[src/rtl/psw_pkg.sv]
// psw_pkg: shared definitions for the keypad-side password sender.
//   - verdict codes exchanged with the password checker
//   - sequencer state encoding
//   - keypad code to digit map (code = row*4 + column)
package psw_pkg;

  localparam logic [1:0] PSW_NONE = 2'b00;
  localparam logic [1:0] PSW_FAIL = 2'b01;
  localparam logic [1:0] PSW_PASS = 2'b10;

  // Frame code {no_key, code}; MSB set means zero or several keys pressed.
  localparam logic [4:0] KEY_NONE = 5'b10000;

  typedef enum logic [2:0] {
    ST_IDLE,
    ST_START,
    ST_DIGIT,
    ST_WAIT_RESP,
    ST_RELEASE,
    ST_LOCKED
  } seq_state_e;

  typedef struct packed {
    logic       is_digit;
    logic [3:0] digit;
  } key_digit_t;

  // Layout row-major from row 0: 1 2 3 A / 4 5 6 B / 7 8 9 C / * 0 # D
  function automatic key_digit_t key_to_digit(input logic [3:0] code);
    key_digit_t r;
    r.is_digit = 1'b1;
    r.digit    = '0;
    case (code)
      4'd0:    r.digit = 4'd1;
      4'd1:    r.digit = 4'd2;
      4'd2:    r.digit = 4'd3;
      4'd4:    r.digit = 4'd4;
      4'd5:    r.digit = 4'd5;
      4'd6:    r.digit = 4'd6;
      4'd8:    r.digit = 4'd7;
      4'd9:    r.digit = 4'd8;
      4'd10:   r.digit = 4'd9;
      4'd13:   r.digit = 4'd0;
      default: r.is_digit = 1'b0;
    endcase
    return r;
  endfunction

endpackage

[src/rtl/keypad_scan.sv]
// keypad_scan: 4x4 matrix scanner with frame capture and debounce.
//   clk_i, rst_i  : clock, synchronous active-high reset
//   row_n_o[3:0]  : row drive, active low, one row at a time
//   col_n_i[3:0]  : column sense, active low (already synchronised)
//   key_code_o    : accepted key code (row*4 + column)
//   key_valid_o   : one-clock strobe per accepted press
module keypad_scan
  import psw_pkg::*;
#(
  parameter int unsigned SCAN_DIV       = 1000,
  parameter int unsigned DEBOUNCE_SCANS = 4
) (
  input  logic       clk_i,
  input  logic       rst_i,
  output logic [3:0] row_n_o,
  input  logic [3:0] col_n_i,
  output logic [3:0] key_code_o,
  output logic       key_valid_o
);

  localparam int unsigned DIV_W = (SCAN_DIV > 1) ? $clog2(SCAN_DIV) : 1;
  localparam int unsigned DB_W  = $clog2(DEBOUNCE_SCANS + 1);

  logic [DIV_W-1:0] div_q;
  logic [1:0]       row_q;
  logic [3:0]       row_n_q;
  logic [1:0]       cnt_q;      // keys seen so far this frame, saturates at 2
  logic [3:0]       code_q;
  logic [4:0]       frame_q;    // previous complete frame code
  logic [DB_W-1:0]  stable_q;
  logic             armed_q;    // set once "no key" has been debounced
  logic [3:0]       key_code_q;
  logic             key_valid_q;

  logic [2:0]      row_hits;
  logic [1:0]      hit_col;
  logic [3:0]      tot;
  logic [1:0]      cnt_sat;
  logic [3:0]      code_acc;
  logic [4:0]      frame_now;
  logic            sample;
  logic            frame_end;
  logic [DB_W-1:0] stable_nx;
  logic            accept;

  always_comb begin
    row_hits = '0;
    hit_col  = '0;
    for (int unsigned c = 0; c < 4; c++) begin
      if (!col_n_i[c]) begin
        row_hits = row_hits + 3'd1;
        hit_col  = 2'(c);
      end
    end
    // Columns are sampled on the last clock a row is driven.
    sample    = (div_q == DIV_W'(SCAN_DIV - 1));
    frame_end = sample && (row_q == 2'd3);
    tot       = {2'b00, cnt_q} + {1'b0, row_hits};
    cnt_sat   = (tot >= 4'd2) ? 2'd2 : tot[1:0];
    code_acc  = (row_hits != 3'd0) ? {row_q, hit_col} : code_q;
    frame_now = (tot == 4'd1) ? {1'b0, code_acc} : KEY_NONE;
    stable_nx = (frame_now != frame_q) ? DB_W'(1) :
                (stable_q == DB_W'(DEBOUNCE_SCANS)) ? stable_q : stable_q + 1'b1;
    // Fires only on the frame where the run length first reaches the threshold.
    accept    = frame_end && (stable_nx == DB_W'(DEBOUNCE_SCANS)) &&
                !((frame_now == frame_q) && (stable_q == DB_W'(DEBOUNCE_SCANS)));
  end

  always_ff @(posedge clk_i) begin
    if (rst_i) begin
      div_q       <= '0;
      row_q       <= '0;
      row_n_q     <= 4'b1110;
      cnt_q       <= '0;
      code_q      <= '0;
      frame_q     <= KEY_NONE;
      stable_q    <= '0;
      armed_q     <= 1'b0;
      key_code_q  <= '0;
      key_valid_q <= 1'b0;
    end else begin
      key_valid_q <= 1'b0;
      if (sample) begin
        div_q   <= '0;
        row_q   <= row_q + 2'd1;
        row_n_q <= ~(4'b0001 << (row_q + 2'd1));
        if (frame_end) begin
          cnt_q    <= '0;
          code_q   <= '0;
          frame_q  <= frame_now;
          stable_q <= stable_nx;
          if (accept) begin
            if (frame_now[4]) begin
              armed_q <= 1'b1;
            end else if (armed_q) begin
              key_valid_q <= 1'b1;
              key_code_q  <= frame_now[3:0];
              armed_q     <= 1'b0;
            end
          end
        end else begin
          cnt_q  <= cnt_sat;
          code_q <= code_acc;
        end
      end else begin
        div_q <= div_q + 1'b1;
      end
    end
  end

  assign row_n_o     = row_n_q;
  assign key_code_o  = key_code_q;
  assign key_valid_o = key_valid_q;

endmodule

[src/rtl/psw_keypad_tx.sv]
// psw_keypad_tx: keypad-side sender for the four-digit password checker.
//   clk, rst          : clock, synchronous active-high reset
//   row_n / col_n     : keypad row drive / column sense, active low
//   psw_result        : checker verdict (00 none, 01 wrong, 10 correct)
//   input_psw, enable : digit and strobe towards the checker
//   digit_count       : digits sent in the current attempt
//   locked            : high during lockout after repeated failures
//   result            : held outcome of the last attempt
module psw_keypad_tx
  import psw_pkg::*;
#(
  parameter int unsigned SCAN_DIV       = 1000,
  parameter int unsigned DEBOUNCE_SCANS = 4,
  parameter int unsigned RESP_WAIT      = 2,
  parameter int unsigned MAX_FAILS      = 3,
  parameter int unsigned LOCK_CYCLES    = 50_000_000
) (
  input  logic       clk,
  input  logic       rst,
  output logic [3:0] row_n,
  input  logic [3:0] col_n,
  input  logic [1:0] psw_result,
  output logic [3:0] input_psw,
  output logic       enable,
  output logic [2:0] digit_count,
  output logic       locked,
  output logic [1:0] result
);

  localparam int unsigned FAIL_W = $clog2(MAX_FAILS + 1);
  localparam int unsigned WAIT_W = $clog2(RESP_WAIT + 1);
  localparam int unsigned LOCK_W = $clog2(LOCK_CYCLES + 1);

  logic [3:0] key_code;
  logic       key_valid;
  key_digit_t kd;

  seq_state_e        state_q;
  logic [1:0]        ph_q;
  logic [3:0]        digit_q;
  logic [3:0]        input_psw_q;
  logic              enable_q;
  logic [2:0]        count_q;
  logic [FAIL_W-1:0] fails_q;
  logic              locked_q;
  logic [1:0]        result_q;
  logic [WAIT_W-1:0] wait_q;
  logic [LOCK_W-1:0] lock_q;

  keypad_scan #(
    .SCAN_DIV       (SCAN_DIV),
    .DEBOUNCE_SCANS (DEBOUNCE_SCANS)
  ) u_scan (
    .clk_i       (clk),
    .rst_i       (rst),
    .row_n_o     (row_n),
    .col_n_i     (col_n),
    .key_code_o  (key_code),
    .key_valid_o (key_valid)
  );

  assign kd = key_to_digit(key_code);

  always_ff @(posedge clk) begin
    if (rst) begin
      state_q     <= ST_IDLE;
      ph_q        <= '0;
      digit_q     <= '0;
      input_psw_q <= '0;
      enable_q    <= 1'b0;
      count_q     <= '0;
      fails_q     <= '0;
      locked_q    <= 1'b0;
      result_q    <= PSW_NONE;
      wait_q      <= '0;
      lock_q      <= '0;
    end else begin
      unique case (state_q)
        ST_IDLE: begin
          if (key_valid && kd.is_digit) begin
            digit_q <= kd.digit;
            ph_q    <= '0;
            if (count_q == 3'd0) begin
              result_q    <= PSW_NONE;
              input_psw_q <= '0;
              state_q     <= ST_START;
            end else begin
              input_psw_q <= kd.digit;
              state_q     <= ST_DIGIT;
            end
          end
        end
        // Arming strobe; phase 2 loads the digit so the zero stays stable
        // through the full strobe window.
        ST_START: begin
          ph_q <= ph_q + 2'd1;
          if (ph_q == 2'd0) begin
            enable_q <= 1'b1;
          end else if (ph_q == 2'd1) begin
            enable_q <= 1'b0;
          end else begin
            input_psw_q <= digit_q;
            ph_q        <= '0;
            state_q     <= ST_DIGIT;
          end
        end
        ST_DIGIT: begin
          if (ph_q == 2'd0) begin
            enable_q <= 1'b1;
            ph_q     <= 2'd1;
          end else begin
            enable_q <= 1'b0;
            count_q  <= count_q + 3'd1;
            wait_q   <= '0;
            state_q  <= ST_WAIT_RESP;
          end
        end
        ST_WAIT_RESP: begin
          if (wait_q == WAIT_W'(RESP_WAIT - 1)) begin
            if (psw_result == PSW_PASS) begin
              result_q    <= PSW_PASS;
              fails_q     <= '0;
              count_q     <= '0;
              input_psw_q <= '0;
              ph_q        <= '0;
              state_q     <= ST_RELEASE;
            end else if (psw_result == PSW_FAIL || count_q == 3'd4) begin
              result_q <= PSW_FAIL;
              count_q  <= '0;
              fails_q  <= fails_q + 1'b1;
              if (fails_q == FAIL_W'(MAX_FAILS - 1)) begin
                locked_q <= 1'b1;
                lock_q   <= '0;
                state_q  <= ST_LOCKED;
              end else begin
                state_q <= ST_IDLE;
              end
            end else begin
              state_q <= ST_IDLE;
            end
          end else begin
            wait_q <= wait_q + 1'b1;
          end
        end
        ST_RELEASE: begin
          if (ph_q == 2'd0) begin
            enable_q <= 1'b1;
            ph_q     <= 2'd1;
          end else begin
            enable_q <= 1'b0;
            state_q  <= ST_IDLE;
          end
        end
        ST_LOCKED: begin
          if (lock_q == LOCK_W'(LOCK_CYCLES - 1)) begin
            locked_q <= 1'b0;
            fails_q  <= '0;
            state_q  <= ST_IDLE;
          end else begin
            lock_q <= lock_q + 1'b1;
          end
        end
        default: state_q <= ST_IDLE;
      endcase
    end
  end

  assign input_psw   = input_psw_q;
  assign enable      = enable_q;
  assign digit_count = count_q;
  assign locked      = locked_q;
  assign result      = result_q;

endmodule
[config.mk]
export PLATFORM = ihp-sg13g2
export DESIGN_NAME = psw_keypad_tx
export DESIGN_NICKNAME = d
export VERILOG_FILES = /design/src/rtl/psw_pkg.sv /design/src/rtl/keypad_scan.sv /design/src/rtl/psw_keypad_tx.sv
export SDC_FILE = /design/constraint.sdc
export NUM_CORES = 1
export LEC_CHECK = 0
export BUFFER_PORTS_ARGS = -buffer_cell sg13g2_buf_2
export CAP_MARGIN = 20
export CORE_MARGIN = 22
export CORE_UTILIZATION = 33
export DETAILED_ROUTE_END_ITERATION = 6
export PLACE_DENSITY = 0.47
export SLEW_MARGIN = 25
export SYNTH_ARGS = -nofsm -noshare
export SYNTH_HDL_FRONTEND = slang
export SYNTH_SLANG_ARGS = --single-unit
[constraint.sdc]
create_clock -name clk -period 2.1 [get_ports clk]
set_input_delay 0.105 -clock clk [delete_from_list [all_inputs] [get_ports clk]]
set_output_delay 0.105 -clock clk [all_outputs]
set_load 0.02 [all_outputs]
# After elaboration in Yosys (flattened, before gate mapping)

Cells that the tools add are included.

Add/subtract/negate cells: 12
Multiply operators: 0
Divide/modulo/power cells: 0
Magnitude comparators: 1
Equality and inequality tests: 45
Shift-type cells: 1
Muxes and demuxes: 79
Bitwise logic cells: 5
Reductions and logical operators: 36

Operators with widths:

| kind                                          | count |
|---|---|
| 2-to-1 mux 26 bit                             | 5 |
| 2-to-1 mux 3 bit                              | 19 |
| case mux 26 bit (2 select lines)              | 1 |
| 2-to-1 mux 2 bit                              | 22 |
| case mux 4 bit (9 select lines)               | 1 |
| 2-to-1 mux 4 bit                              | 8 |
| inequality test 2 bit, second input constant  | 14 |
| adder 26 x 1 -> 26 bit, second input constant | 1 |
| == test 26 bit, second input constant         | 1 |
| case mux 3 bit (6 select lines)               | 1 |
| AND reduction 6 bit                           | 3 |
| == test 4 bit, second input constant          | 4 |
| == test 3 bit, second input constant          | 5 |
| AND reduction 5 bit                           | 3 |
| 2-to-1 mux 1 bit                              | 13 |
| adder 3 x 1 -> 3 bit, second input constant   | 4 |
| == test 4 x 3 -> 1 bit, second input constant | 3 |
| case mux 2 bit (2 select lines)               | 3 |
| case mux 4 bit (3 select lines)               | 1 |
| adder 10 x 1 -> 10 bit, second input constant | 1 |
| == test 10 bit, second input constant         | 1 |
| OR reduction 10 bit                           | 1 |
| adder 2 x 1 -> 2 bit, second input constant   | 4 |
| == test 4 x 1 -> 1 bit, second input constant | 2 |
| other kinds (34)                              | 58 |

Register bits after elaboration: 86
Latch bits: 0
Bits in writable memories: 0
Memory bits (read-only): 0
Input bits: 8
Output and inout bits: 15
Logic and storage cells: 200
Memories: 0

# Depth between registers and ports, before layout

Word-level depth: 17
Depth in mapped cells: 10
Mapped depth without buffers: 7

# Modules after synthesis

A second synthesis with hierarchy kept.

Cell total of the unflattened synthesis: 583
Area, all modules: 8995.3 sq um

By module, submodules not included:

| module        | instances | cells each | area each (sq um) |
|---|---|---|---|
| psw_keypad_tx | 1         | 365        | 5410.3 |
| keypad_scan   | 1         | 218        | 3585.0 |

# Least setup slack after synthesis

No wires, ideal clock.

Path type: register -> register
Start point: register state_q[0]
End point: register lock_q[24]
Library setup time: 0.126 ns
Arrival time: 1.306 ns
Data required time: 1.974 ns
Setup slack: 0.668 ns
Cell stages (with the launch flop): 11
Buffers on the path: 3
Period minus slack after synthesis: 1.432 ns
Path through: dfrbpq_1 buf_8 nand3b_1 buf_4 nor4_2 nand4_1 o21ai_1 buf_4 nand4_1 o21ai_1 a21oi_1

Word-level cells in the longest chain between the ends: 3
Elaborated cells on any way between the ends: 10
Classes of those cells: 7 x eq/ne; 1 x mux; 2 x reduce/logical

RTL lines:

| item                                                                         | line                 | RTL |
|---|---|---|
| start: declaration                                                           | psw_keypad_tx.sv:38  | `seq_state_e state_q;` |
| start signal: assignment                                                     | psw_keypad_tx.sv:66  | `state_q <= ST_IDLE;` |
| start signal: assignment                                                     | psw_keypad_tx.sv:86  | `state_q <= ST_START;` |
| start signal: assignment                                                     | psw_keypad_tx.sv:89  | `state_q <= ST_DIGIT;` |
| == test 3 bit / == test 3 x 2 -> 1 bit (equally long branches)               | psw_keypad_tx.sv:78  | `unique case (state_q)` |
| inequality test 2 bit (no line) / nonzero test 2 bit (equally long branches) | n/a                  |  |
| AND reduction 6 bit (no line)                                                | n/a                  |  |
| end signal: assignment                                                       | psw_keypad_tx.sv:160 | `lock_q <= lock_q + 1'b1;` |
| end: declaration                                                             | psw_keypad_tx.sv:48  | `logic [LOCK_W-1:0] lock_q;` |

Parallel ways exist; a longest one is shown, timed or not.
A chain may end at the register's enable or synchronous reset.

# Final worst setup path

Start point: register lock_q[0]
End point: register lock_q[13]

Word-level cells in the longest chain between the ends: 3
Elaborated cells on any way between the ends: 6
Classes of those cells: 1 x add/sub; 2 x eq/ne; 2 x mux; 1 x reduce/logical

RTL lines:

| item                                                                           | line |
|---|---|
| adder 26 x 1 -> 26 bit / == test 26 bit (equally long branches)                | psw_keypad_tx.sv:160, psw_keypad_tx.sv:155 |
| 2-to-1 mux 26 bit / inequality test 2 bit (equally long branches)              | n/a |
| case mux 26 bit (2 select lines) / AND reduction 6 bit (equally long branches) | n/a |

Parallel ways exist; a longest one is shown, timed or not. The select of a mux whose other input is x is not followed.

==> impl_metrics.tcl <==
set metrics [dict create \
    cts_made_buffers 17 \
    synth_commonest_cells "dfrbpq_1 (86), nor2_1 (82), nand2_1 (49), a21oi_1 (47), nor3_1 (35)" \
    period_share 0.823 \
    violations "fanout limit" \
    htreeDepth 4 \
    seq_area_frac_synth 0.478 \
    fill_cells 1718 \
    grt_usage 0.0488 \
    start_util 0.333 \
    finalWeightedCongestion 0.483 \
    area_growth_syn_to_layout_pct 17.3 \
    hold_class "primary input to register" \
    slew_violations 0 \
    critPathRequiredTime_ns 2.27 \
    path_class "register to register" \
    grt_setup_unrepaired "no" \
    switching_share 0.172 \
    worst_hold_slack_ns 0.118 \
    hold_viol_final 0 \
    diodes 0 \
    tightest_slew_ns 0.308 \
    yosysWarnings 1 \
    syn_area_um2 8820 \
    cts_tree "built" \
    fin_worst_skew_ns 0.00327 \
    grt_pass1_vias 4199 \
    insertion_delay_ns 0.30 \
    synth_top_area_frac 0.478 \
    pwr_density_cell_nw_per_um2 409 \
    drt-vias-per-instance 5.62 \
    clock_path_buffers 2 \
    dp_hpwl_um 11300 \
    slew_headroom 0.877 \
    seq_power_share 0.537 \
    pin_count 23 \
    core_area_um2 26500 \
    grt_overflow_total 0 \
    drc 0 \
    grt_pass1_wl_um 24400 \
    cts_sinks 86 \
    tap_cells 0 \
    peakVddDrop_uv 8420 \
    fp.dieArea_um2 43100 \
    synth_area_leader_cell "dfrbpq_1" \
    routed_wl_um 14900 \
    drive_gt1_frac 0.0609 \
    ys_types 32 \
    wl_per_cell_um 21.1 \
    power.internal_uw 3500 \
    synth.area.top_cells "dfrbpq_1 (48%), nor2_1 (6.7%), a21oi_1 (4.8%)" \
    rows 43 \
    dr.pass1.iters 4 \
    r2r_slack_ns 0.37 \
    cts_root_buf "buf_8" \
    drt-initial-drc-count 125 \
    fin_nets 706 \
    end_kind "register" \
    vias 3971 \
    avgSynthCellArea_um2 15.2 \
    cts_resized 0 \
    p_switching_uw 726 \
    syn_inst 580 \
    io_buffers 22 \
    synth.most_common_cell "dfrbpq_1" \
    finalCriticalPeriod_ns 1.73 \
    synth-main-ff-cell "dfrbpq_1" \
    fanout_violations 1 \
    antenna_found_initial 0 \
    die_h_um 208 \
    power.leakage_uw 1.04 \
    antenna_left 0 \
    die_w_um 208 \
    cp_max_fo 8 \
    pwr-share-comb 0.063 \
    outcome "finished with violations" \
    synth-seq-cells 86 \
    critical_path_arrival_ns 1.90 \
    drv_cap 0 \
    start_kind "register" \
    p_clk_frac 0.400 \
    fmax_ghz 0.578 \
    setup_viol 0 \
    setup_tns_ns 0 \
    clk_pin_slew_worst_paths_ns 0.03 \
    grt_max_degree 17 \
]
-- registers in the layout, indices dropped and copies added (netlist names), 3 cells and up --
| register | cells |
|---|---|
| u_scan.stable_q | 3 |
| input_psw | 4 |
| u_scan.row_n_o | 4 |
| u_scan.key_code_o | 4 |
| u_scan.frame_q | 5 |
| u_scan.div_q | 10 |
| u_scan.code_q | 4 |
| state_q | 3 |
| digit_q | 4 |
| lock_q | 26 |
| digit_count | 3 |
-- layer usage --
layer | vias up | wire [µm] | GRT usage
Metal1 | 2200 | - | -
Metal5 | - | 0 | 0
Metal2 | 1757 | 7810 | 0.113
Metal4 | 0 | 55 | 0
Metal3 | 14 | 6990 | 0.0852
-- cells in the final DEF (no fill, tap or decap), types with 3 or more instances in the layout --
cell,n
nand4_1,15
a21oi_1,47
buf_16,16
nor4_1,6
o21ai_1,30
and2_1,8
a22oi_1,10
nand3b_1,8
or4_1,3
nand2b_1,22
a221oi_1,6
buf_2,22
xor2_1,15
nor2b_1,16
buf_1,27
or3_1,5
a21o_1,9
tiehi,86
or2_1,5
nor2_1,82
nor3_1,35
and4_1,4
mux2_1,4
nand2_1,49
and3_1,4
nor3_2,3
nand3_1,29
inv_1,33
dfrbpq_1,86
xnor2_1,18
-- power by group through the flow --
stage               clock [µW]  combinational, µW  sequential (µW)
finish                    1690                266             2270
global route              1800                305             2270
CTS                       1740                266             2270
detailed placement           0                264             2290
global placement             0                265             2290
floorplan                    0                207             2300
-- final cells by class --
| cell class | instances | area (µm²) | share of cell area |
|---|---|---|---|
| clock buffers | 17 | 749 | 0.0724 |
| multi-input cells | 434 | 4170 | 0.403 |
| clock inverters | 10 | 54.4 | 0.00526 |
| repair buffers | 50 | 412 | 0.0398 |
| tie cells | 86 | 624 | 0.0603 |
| inverters | 23 | 125 | 0.0121 |
| flip-flops and latches | 86 | 4210 | 0.407 |
-- worst paths after layout --
kind / from / to / cells after the start
setup / recovery: lock_q[0] / lock_q[13] / 9
hold / removal: psw_result[1] / result[1] / 5
setup reg to reg: lock_q[0] / lock_q[13] / 9
hold reg to reg: u_scan.code_q[3] / u_scan.code_q[3] / 2
-- stage by stage --
| step | utilization | worst slack [ns] | area (µm²) | std cells | total power [µW] |
|---|---|---|---|---|---|
| finish | 0.390 | 0.371 | 10300 | 706 | 4230 |
| global route | 0.390 | 0.125 | 10300 | 706 | 4380 |
| CTS | 0.390 | 0.321 | 10300 | 706 | 4280 |
| detailed placement | 0.359 | 0.337 | 9530 | 678 | 2560 |
| global placement | 0.359 | 0.376 | 9530 | 678 | 2560 |
| floorplan | - | 0.668 | 9440 | 665 | 2500 |
-- worst max-delay path, stage by stage (launching register included) --
cell and delay, ns:
dfrbpq_1 0.21, nand3_1 0.22, nor3_2 0.14, buf_1 0.18
nand4_1 0.16, a21oi_1 0.25, buf_1 0.21, nor2_1 0.08
xnor2_1 0.10, nor2_1 0.06
-- kinds of logic (layout without fill, tap and decap cells) --
| group | count (synthesis) | count (layout) | share of synthesized area |
|---|---|---|---|
| buffers and inverters | 59 | 100 | 0.0489 |
| xor gates and xnor gates | 33 | 33 | 0.0543 |
| AOI/OAI and AO/OA | 102 | 102 | 0.114 |
| and+or+nand+nor | 295 | 295 | 0.296 |
| DFF | 86 | 86 | 0.478 |
| muxes | 4 | 4 | 0.00823 |
| other | 1 | 86 | 0.000823 |
-- what timing repair did --
action / in CTS / in global routing
endpoints found under the setup margin: 0 / 0
endpoints found under the hold margin: 2 / 0
setup buffers: 0 / 0
hold buffers: 1 / 0
Power figures use the tool's default switching activity.
